[config.mk]
export PLATFORM = ihp-sg13g2
export DESIGN_NAME = time_chain
export DESIGN_NICKNAME = d
export VERILOG_FILES = /design/src/rtl/time_chain.sv
export SDC_FILE = /design/constraint.sdc
export NUM_CORES = 1
export LEC_CHECK = 0
export BUFFER_PORTS_ARGS = -buffer_cell sg13g2_buf_4
export CAP_MARGIN = 10
export CELL_PAD_IN_SITES_DETAIL_PLACEMENT = 1
export CELL_PAD_IN_SITES_GLOBAL_PLACEMENT = 1
export CORE_UTILIZATION = 25
export DETAILED_ROUTE_END_ITERATION = 12
export PLACE_DENSITY = 0.62
export SLEW_MARGIN = 10
export SYNTH_ARGS = -nofsm -noshare
export SYNTH_HDL_FRONTEND = slang
export SYNTH_SLANG_ARGS = --single-unit
export TNS_END_PERCENT = 100
[constraint.sdc]
create_clock -name clk -period 1.3 [get_ports clk]
set_clock_uncertainty 0.1 [all_clocks]
set_input_delay 0.13 -clock clk [delete_from_list [all_inputs] [get_ports clk]]
set_output_delay 0.13 -clock clk [all_outputs]
set_load 0.02 [all_outputs]
[src/rtl/time_chain.sv]
// time_chain: cascade of per-stage modulo counters with registered carry tokens.
// Stage 0 counts on cnt_add. Each wrap hands a token, which carries its direction,
// to the next stage one edge later. A wrap of the top stage pulses carryout one edge later.
module time_chain #(
   parameter int unsigned STAGES = 3,
   parameter int unsigned WIDTH  = 6,
   parameter int unsigned MOD0   = 60,
   parameter int unsigned MOD1   = 60,
   parameter int unsigned MOD2   = 24,
   parameter int unsigned MOD3   = 10
) (
   input  logic                    clk,
   input  logic                    rst,
   input  logic                    cnt_add,
   input  logic                    dir,
   input  logic                    cnt_end,
   input  logic                    load,
   input  logic [STAGES*WIDTH-1:0] load_val,
   output logic [STAGES*WIDTH-1:0] cnt,
   output logic                    carryout,
   output logic                    busy
);

   localparam int unsigned CW = STAGES * WIDTH;

   // Modulus of stage k. Only indices below STAGES are ever evaluated.
   function automatic int unsigned mod_of(input int unsigned k);
      case (k)
         0:       return MOD0;
         1:       return MOD1;
         2:       return MOD2;
         default: return MOD3;
      endcase
   endfunction

   // Bit 0 of tok and tdir is never set. Stage 0 is driven by cnt_add and dir instead.
   logic [STAGES-1:0] tok, tdir, tok_n, tdir_n;
   logic [STAGES-1:0] step_v, dir_v, wrap;
   logic [CW-1:0]     cnt_n;
   logic              pend, pend_n, carry_n, busy_n;

   // Next-state logic: per-stage step and wrap, then the clear and load overrides.
   always_comb begin
      cnt_n   = cnt;
      wrap    = '0;
      step_v  = tok | STAGES'(cnt_add);
      dir_v   = tdir | STAGES'(dir);
      carry_n = pend;
      for (int unsigned k = 0; k < STAGES; k++) begin
         if (step_v[k]) begin
            if (!dir_v[k]) begin
               if (cnt[k*WIDTH +: WIDTH] == WIDTH'(mod_of(k) - 1)) begin
                  cnt_n[k*WIDTH +: WIDTH] = '0;
                  wrap[k]                 = 1'b1;
               end else begin
                  cnt_n[k*WIDTH +: WIDTH] = cnt[k*WIDTH +: WIDTH] + WIDTH'(1);
               end
            end else begin
               if (cnt[k*WIDTH +: WIDTH] == '0) begin
                  cnt_n[k*WIDTH +: WIDTH] = WIDTH'(mod_of(k) - 1);
                  wrap[k]                 = 1'b1;
               end else begin
                  cnt_n[k*WIDTH +: WIDTH] = cnt[k*WIDTH +: WIDTH] - WIDTH'(1);
               end
            end
         end
      end
      tok_n  = wrap << 1;
      tdir_n = (wrap & dir_v) << 1;
      pend_n = wrap[STAGES-1];
      if (cnt_end) begin
         cnt_n   = '0;
         tok_n   = '0;
         tdir_n  = '0;
         pend_n  = 1'b0;
         carry_n = 1'b0;
      end else if (load) begin
         for (int unsigned k = 0; k < STAGES; k++) begin
            if (32'(load_val[k*WIDTH +: WIDTH]) >= mod_of(k))
               cnt_n[k*WIDTH +: WIDTH] = '0;
            else
               cnt_n[k*WIDTH +: WIDTH] = load_val[k*WIDTH +: WIDTH];
         end
         tok_n   = '0;
         tdir_n  = '0;
         pend_n  = 1'b0;
         carry_n = 1'b0;
      end
      busy_n = |tok_n;
   end

   // State and output registers with synchronous reset.
   always_ff @(posedge clk) begin
      if (rst) begin
         cnt      <= '0;
         tok      <= '0;
         tdir     <= '0;
         pend     <= 1'b0;
         carryout <= 1'b0;
         busy     <= 1'b0;
      end else begin
         cnt      <= cnt_n;
         tok      <= tok_n;
         tdir     <= tdir_n;
         pend     <= pend_n;
         carryout <= carry_n;
         busy     <= busy_n;
      end
   end

endmodule

* After elaboration in Yosys (flattened, before gate mapping) *
Cells that the tools add are included.

operators by class
  equal/unequal tests = 3
  mux-type cells = 30
  $lt $le $gt $ge = 3
  reduce and logical (&&, ||, !) cells = 9
  add/subtract/negate cells = 6
  bitwise logic cells = 3

operators by type and width
  operator                                                           number
  2-to-1 mux 6 bit                                                   15
  adder 6 x 1 -> 6 bit, second input constant                        3
  logical NOT 6 bit                                                  3
  2-to-1 mux 18 bit                                                  1
  subtractor 6 x 1 -> 6 bit, second input constant                   3
  == test 6 bit, second input constant                               2
  greater-or-equal comparator 6 bit, second input constant           2
  2-to-1 mux 1 bit                                                   12
  == test 6 x 5 -> 1 bit, second input constant                      1
  greater-or-equal comparator 6 x 5 -> 1 bit, second input constant  1
  2-to-1 mux 3 bit                                                   2
  OR 3 x 1 -> 3 bit                                                  2
  nonzero test 2 bit                                                 3
  OR reduction 3 bit                                                 2
  bitwise AND 2 bit                                                  1
  OR reduction 2 bit                                                 1

word-level totals
  bits of input ports = 24
  register bits = 27
  output and inout bits = 20
  logic and storage cells = 63

* Depth between registers and ports, before layout *
Gate-level depths: netlist of the first run.

  depth in word-level cells = 7
  gate-level depth with buffers = 6
  mapped depth without buffers = 5

* Worst setup path after synthesis of the first run *
Ideal clock, no wire load.

  path type = register to register
  start point = register cnt[7]
  end point = register cnt[10]
  library setup time = 0.138 ns
  cell stages (with the launch flop) = 6
  required time = 1.062 ns
  arrival time = 0.857 ns
  setup slack = 0.204 ns
  path through = dfrbpq_1 -> nand3_1 -> nor2_2 -> a21o_2 -> o21ai_1 -> a221oi_1

between the ends
  cells in the longest elaborated chain, start to end = 5

RTL lines
  element                                       RTL line  RTL
  start, declared                               19        output logic [STAGES*WIDTH-1:0] cnt,
  start signal, assigned                        102       cnt <= cnt_n;
  adder 6 x 1 -> 6 bit (tied with other cells)  56        cnt_n[k*WIDTH +: WIDTH] = cnt[k*WIDTH +: WIDTH] + WIDTH'(1);
  2-to-1 mux 6 bit, on equally long branches    52, 59
  2-to-1 mux 6 bit (*)                          51        if (!dir_v[k]) begin
  2-to-1 mux 6 bit (*)                          50        if (step_v[k]) begin
  2-to-1 mux 18 bit (*)                         77        end else if (load) begin

Mark *: on every way between the ends. The rest lies on a longest branch, timed or not. The select of a mux whose other input is x is not followed.
A chain may end at the register's enable or synchronous reset.

* Final worst setup path of the first run *
  start point = register cnt[12]
  end point = register pend

between the ends
  cells in the longest elaborated chain, start to end = 4

RTL lines
  element                                                             RTL line  RTL
  == test 6 x 5 -> 1 bit / logical NOT 6 bit (equally long branches)  52, 59
  2-to-1 mux 1 bit, on equally long branches                          52, 59
  2-to-1 mux 1 bit (*)                                                51
  2-to-1 mux 1 bit (*)                                                50
  end signal, assigned                                                105       pend <= pend_n;
  end, declared                                                       40        logic pend, pend_n, carry_n, busy_n;

Mark *: on every way between the ends. The rest lies on a longest branch, timed or not.

==> out/qor.yml, run 1 <==
die:
  core_um2: 13000
  start_util_pct: 25.4
  die_height_um: 150
  rows: 30
  ioPinCount: 44
  nWellTaps: 0
  fp.dieArea_um2: 22500
  die_w_um: 150
yosys:
  ys_ff_latch: 25
  ys_warn_count: 1
  synth_top_area_share_pct: 37.0
  syn-cell-area_um2: 3310
  synth.avg_cell_area_um2: 14.0
  yosysUniqueCellTypes: 36
  synth_largest_area_cell: "dfrbpq_1"
  synth_area_leaders: "dfrbpq_1 (37%), o21ai_1 (8.5%), nand2_1 (5.3%)"
  ys_seq_area_share_pct: 37.0
  synth_ff_type: "dfrbpq_1"
  netlist_instances: 236
cells_and_area:
  final_common_cell: "buf_4"
  fillCellCount: 989
  num_antenna_cells: 0
  layout_common_cells: "buf_4 (48), o21ai_1 (31), dfrbpq_1 (25), tiehi (25), nand2_1 (24)"
  area_growth_pct: 28.3
  fin_nets: 345
  final_cell_count_no_fill: 322
  drive_gt1_share_pct: 21.1
status:
  status: "complete, no violations"
timing:
  timing.fmax_ghz: 0.859
  hold_violations: 0
  rsz0062_at_grt: "no"
  fin_crit_sh_pct: 89.5
  tns_ns: 0
  setup_ws_ns: 0.137
  setup_viol: 0
  slew_headroom_pct: 91.0
  fanout_violations: 0
  worst_pin_slew_ns: 0.227
  slew_violations: 0
  fin_crit_ns: 1.16
route:
  final_antenna_net_count: 0
  post_drt_via_cell_ratio: 5.73
  drtIter0Drc: 94
  wl_per_cell_um: 25.3
  num_vias: 1846
  drc_errors: 0
  wirelength_mm: 8.15
  dr.pass1.iters: 4
  wl_metal2_mm: 4.68
  metal3_length_mm: 3.40
  wl_metal4_um: 68
grt:
  grt_max_degree: 9
  antenna_found_initial: 0
  gr-total-overflow: 0
  first_global_vias: 1926
  grt_usage_pct: 4.96
  grt_pass1_wl_mm: 12.6
clocking:
  cts_inserted_buffers: 5
  insertion_delay_ns: 0.20
  clk_pin_slew_ns: 0.05
  cts_tree: "built"
  clockBufferDepth: 2
  cts_resized: 0
  cts-htree-levels: 2
  clockRootBuffer: "buf_4"
  cts_sinks: 25
placed_design:
  pre_cts_ws_ns: 0.152
  io_buffers: 43
  gp_routability_congestion: 0.480
  placedCellCount: 312
  dp_hpwl_mm: 6.67
power:
  power_uw: 1650
  p_leak_uw: 0.535
  power_density_nw_per_um2: 389
  irDropWorstVdd_mv: 5.43
worst_setup_path:
  reg2reg_slack_ns: 0.14
  worstSetupStartpointType: "flop"
  worstSetupPathType: "reg2reg"
  cp-end-kind: "flop"
  required_ns: 1.24
  cp_max_fo: 7
  arrival_ns: 1.10
hold_path:
  hp-class: "in2reg"
run:
  drv_cap: 0
## final cells by class
type                            count  area (um^2)  share of cell area (%)
Multi-Input combinational cell    191         1900                    44.9
Tie cell                           25          181                    4.28
Clock inverter                      3         16.3                   0.385
Timing Repair Buffer               62          784                    18.5
Sequential cell                    25         1220                    28.9
Inverter                           11         59.9                    1.41
Clock buffer                        5         72.6                    1.71
## final timing paths
path                   end    startpoint  cells past startpoint
hold / removal     cnt[10]  load_val[10]                      3
setup reg to reg      pend       cnt[12]                      5
hold reg to reg   carryout          pend                      1
setup / recovery      pend       cnt[12]                      5
## synth_stat cells (all sizes together), types with 7 or more instances
cell type,n
o21ai,31
dfrbpq,25
nand2,25
nor2,20
a21oi,17
a22oi,13
nand3,13
nor3,12
inv,11
nand2b,10
buf,8
or2,7
xnor2,7
## stage by stage
step / util (%) / hold slack [ns] / area (um^2)
2_1_floorplan: - / 0.135 / 3480
3_3_place_gp: 31.7 / 0.152 / 4120
3_5_place_dp: 31.7 / 0.147 / 4120
4_1_cts: 32.6 / 0.0138 / 4240
5_1_grt: 32.6 / 0.0127 / 4240
6_report: 32.6 / 0.0200 / 4240
## power breakdown
part	internal (uW)	total, uW	switching, uW
registers	1060	1080	19.8
clock network	150	345	195
logic	107	226	119
## cells by family (layout without fill, tap and decap cells)
kind of cell	after synthesis	count (layout)	share of synthesized area (%)
muxes	2	2	1.10
AOI/OAI and AO/OA	68	68	20.4
DFF	25	25	37.0
xor gates and xnor gates	9	9	3.95
and+or+nand+nor	112	112	32.0
other	1	25	0.219
buffers and inverters	19	81	5.21
## routing by layer
metal	track usage [%]	part of all wire, %	up-vias
Metal2	13.0	57	827
Metal5	0	0	-
Metal1	-	-	1009
Metal3	7.44	42	10
Metal4	0	0.83	0
## flip-flops by register name (all words and copies together) (netlist names)
signal    flops
busy          1
carryout      1
cnt          18
pend          1
tdir          2
tok           2
## what timing repair did
item | CTS | global route
endpoints found under the setup margin | 0 | 0
hold buffers | 2 | 0
setup buffers | 0 | 0
endpoints found under the hold margin | 2 | 0
## critical path: stages (launching register included)
cell and delay [ns]:
dfrbpq_1 0.24, nand2b_2 0.15, nor3_2 0.17, nor2b_1 0.15, a21oi_1 0.04, nor4_1 0.15
(Power assumes the default switching activity.)
==> run 2: changes to the inputs <==
--- a/config.mk
+++ b/config.mk
@@ -10,8 +10,9 @@
 export CELL_PAD_IN_SITES_DETAIL_PLACEMENT = 1
 export CELL_PAD_IN_SITES_GLOBAL_PLACEMENT = 1
 export CORE_UTILIZATION = 25
+export CTS_CLUSTER_SIZE = 4
 export DETAILED_ROUTE_END_ITERATION = 12
-export PLACE_DENSITY = 0.62
+export PLACE_DENSITY = 0.64
 export SLEW_MARGIN = 10
 export SYNTH_ARGS = -nofsm -noshare
 export SYNTH_HDL_FRONTEND = slang
==> constraint.sdc (replaced) <==
create_clock -name clk -period 0.9 [get_ports clk]
set_clock_uncertainty 0.1 [all_clocks]
set_input_delay 0.09 -clock clk [delete_from_list [all_inputs] [get_ports clk]]
set_output_delay 0.09 -clock clk [all_outputs]
set_load 0.02 [all_outputs]
==> out/qor.yml, run 2 (synthesis results as in run 1) <==
route:
  wl_per_cell_um: 22.8
  dr.pass1.iters: 4
  num_vias: 2243
  post_drt_via_cell_ratio: 5.37
  final_antenna_net_count: 0
  drc_errors: 0
  drtIter0Drc: 145
  wirelength_mm: 9.55
grt:
  grt_pass1_wl_mm: 14.7
  first_global_vias: 2279
  metal3_usage_pct: 8.18
  busiest_layer: "Metal2"
  grt_usage_pct: 5.79
  antenna_found_initial: 0
  gr-usage-metal4_pct: 0
  grt_max_degree: 9
  metal2_usage_pct: 15.9
  gr-total-overflow: 0
power:
  irDropWorstVdd_mv: 6.46
  seqPwrFrac_pct: 61.7
  power_density_nw_per_um2: 469
  netSwitchingFraction_pct: 20.5
  p_leak_uw: 0.469
  p_clk_share_pct: 19.6
  combPwrFrac_pct: 18.8
  switching_power_uw: 519
  p_int_uw: 2010
clocking:
  cts_sinks: 25
  clk_pin_slew_ns: 0.05
  cts-htree-levels: 2
  clockRootBuffer: "buf_4"
  clockBufferDepth: 2
  insertion_delay_ns: 0.20
  cts_tree: "built"
  cts_inserted_buffers: 5
worst_setup_path:
  slowest_stage: "dfrbpq_2"
  arrival_ns: 1.08
  worstSetupPathType: "reg2reg"
  cp_max_fo: 5
  cp-end-kind: "flop"
  cpLargestDelayFamily: "simple AND/OR/NAND/NOR gates"
  path_common_cell: "nand3_1"
  path_buf_inv: 2
  required_ns: 0.89
  worstSetupStartpointType: "flop"
  crit_chain: "nand3_1, buf_2, buf_1, nor3_2, nor2_1, o21ai_1, nand3_1"
  max_stage_delay_ns: 0.21
timing:
  setup_ws_ns: -0.196
  worst_pin_slew_ns: 0.188
  timing.fmax_ghz: 0.912
  setup_viol: 20
  tns_ns: -2.46
  fanout_violations: 0
  hold_violations: 0
  slew_headroom_pct: 92.5
  fin_crit_sh_pct: 122
  rsz0062_at_grt: "yes"
  slew_violations: 0
  whs_ns: 0.00952
  fin_crit_ns: 1.10
cells_and_area:
  top_register: "cnt"
  stdcell_area_um2: 5400
  layout_common_cells: "buf_1 (68), buf_4 (49), o21ai_1 (31)"
  final_common_cell: "buf_1"
  num_antenna_cells: 0
  largest_register_ffs: 18
  drive_gt1_share_pct: 33.3
  fin_nets: 441
  biggestRegsByFlops: "cnt: 18 flops, tdir: 2 flops, tok: 2 flops"
  area_growth_pct: 63.1
status:
  status: "complete, but fails checks"
  violations: "setup timing"
die:
  fp.dieArea_um2: 22500
  die_w_um: 150
  start_util_pct: 25.4
  ioPinCount: 44
  die_height_um: 150
  core_um2: 13000
  rows: 30
  nWellTaps: 0
placed_design:
  placed_area_um2: 4710
  dp_hpwl_mm: 7.29
  io_buffers: 43
  gp_routability_congestion: 0.478
  pre_cts_ws_ns: -0.141
hold_path:
  hp-class: "in2reg"
run:
  drv_cap: 0
-- run 2: worst reg2reg max path, stage delays in order (launching register included) --
cell and delay, ns:
dfrbpq_2 0.21, nand3_1 0.15, buf_2 0.14, buf_1 0.08, nor3_2 0.07, nor2_1 0.05, o21ai_1 0.10, nand3_1 0.09
-- run 2: power groups by stage --
| stage | clock (uW) | combinational (uW) | sequential, uW |
|---|---|---|---|
| after CTS | 525 | 447 | 1560 |
| after global routing | 571 | 521 | 1560 |
| final | 496 | 475 | 1560 |
| after floorplan | 0 | 170 | 1600 |
| after global placement | 0 | 389 | 1580 |
| after detailed placement | 0 | 393 | 1580 |
-- run 2: timing repair --
action | in CTS | in global routing
pin swaps | 26 | 30
hold buffers | 9 | 0
endpoints found under the hold margin | 8 | 0
resized for setup | 21 | 27
setup buffers | 21 | 11
endpoints found under the setup margin | 25 | 26
-- run 2: worst paths after layout --
kind                              startpoint  cells past startpoint  slack (ns)  endpoint
worst max register to register        cnt[9]                      7       -0.20    cnt[8]
worst max-delay path                  cnt[9]                      7       -0.20    cnt[8]
worst min-delay path            load_val[13]                      3        0.01   cnt[13]
worst min register to register          pend                      1        0.17  carryout
-- run 2: cell type report --
| cell class | instances | area (um^2) |
|---|---|---|
| Clock inverter | 3 | 16.3 |
| Sequential cell | 25 | 1260 |
| Timing Repair Buffer | 158 | 1800 |
| Tie cell | 25 | 181 |
| Inverter | 11 | 65.3 |
| Clock buffer | 5 | 72.6 |
| Multi-Input combinational cell | 191 | 2000 |
| Fill cell | 977 | 7610 |
-- run 2: metrics by stage --
step | instances | utilization (%) | power [uW]
after floorplan | 260 | - | 1770
after global routing | 418 | 41.5 | 2650
after detailed placement | 375 | 36.2 | 1980
after global placement | 375 | 36.2 | 1970
final | 418 | 41.5 | 2530
after CTS | 411 | 39.9 | 2530
-- run 2: layer usage --
metal	share of wire [%]	wire, um	up-vias
Metal3	39	3700	38
Metal4	2.4	233	0
Metal1	-	-	1196
Metal5	0	0	-
Metal2	59	5610	1009
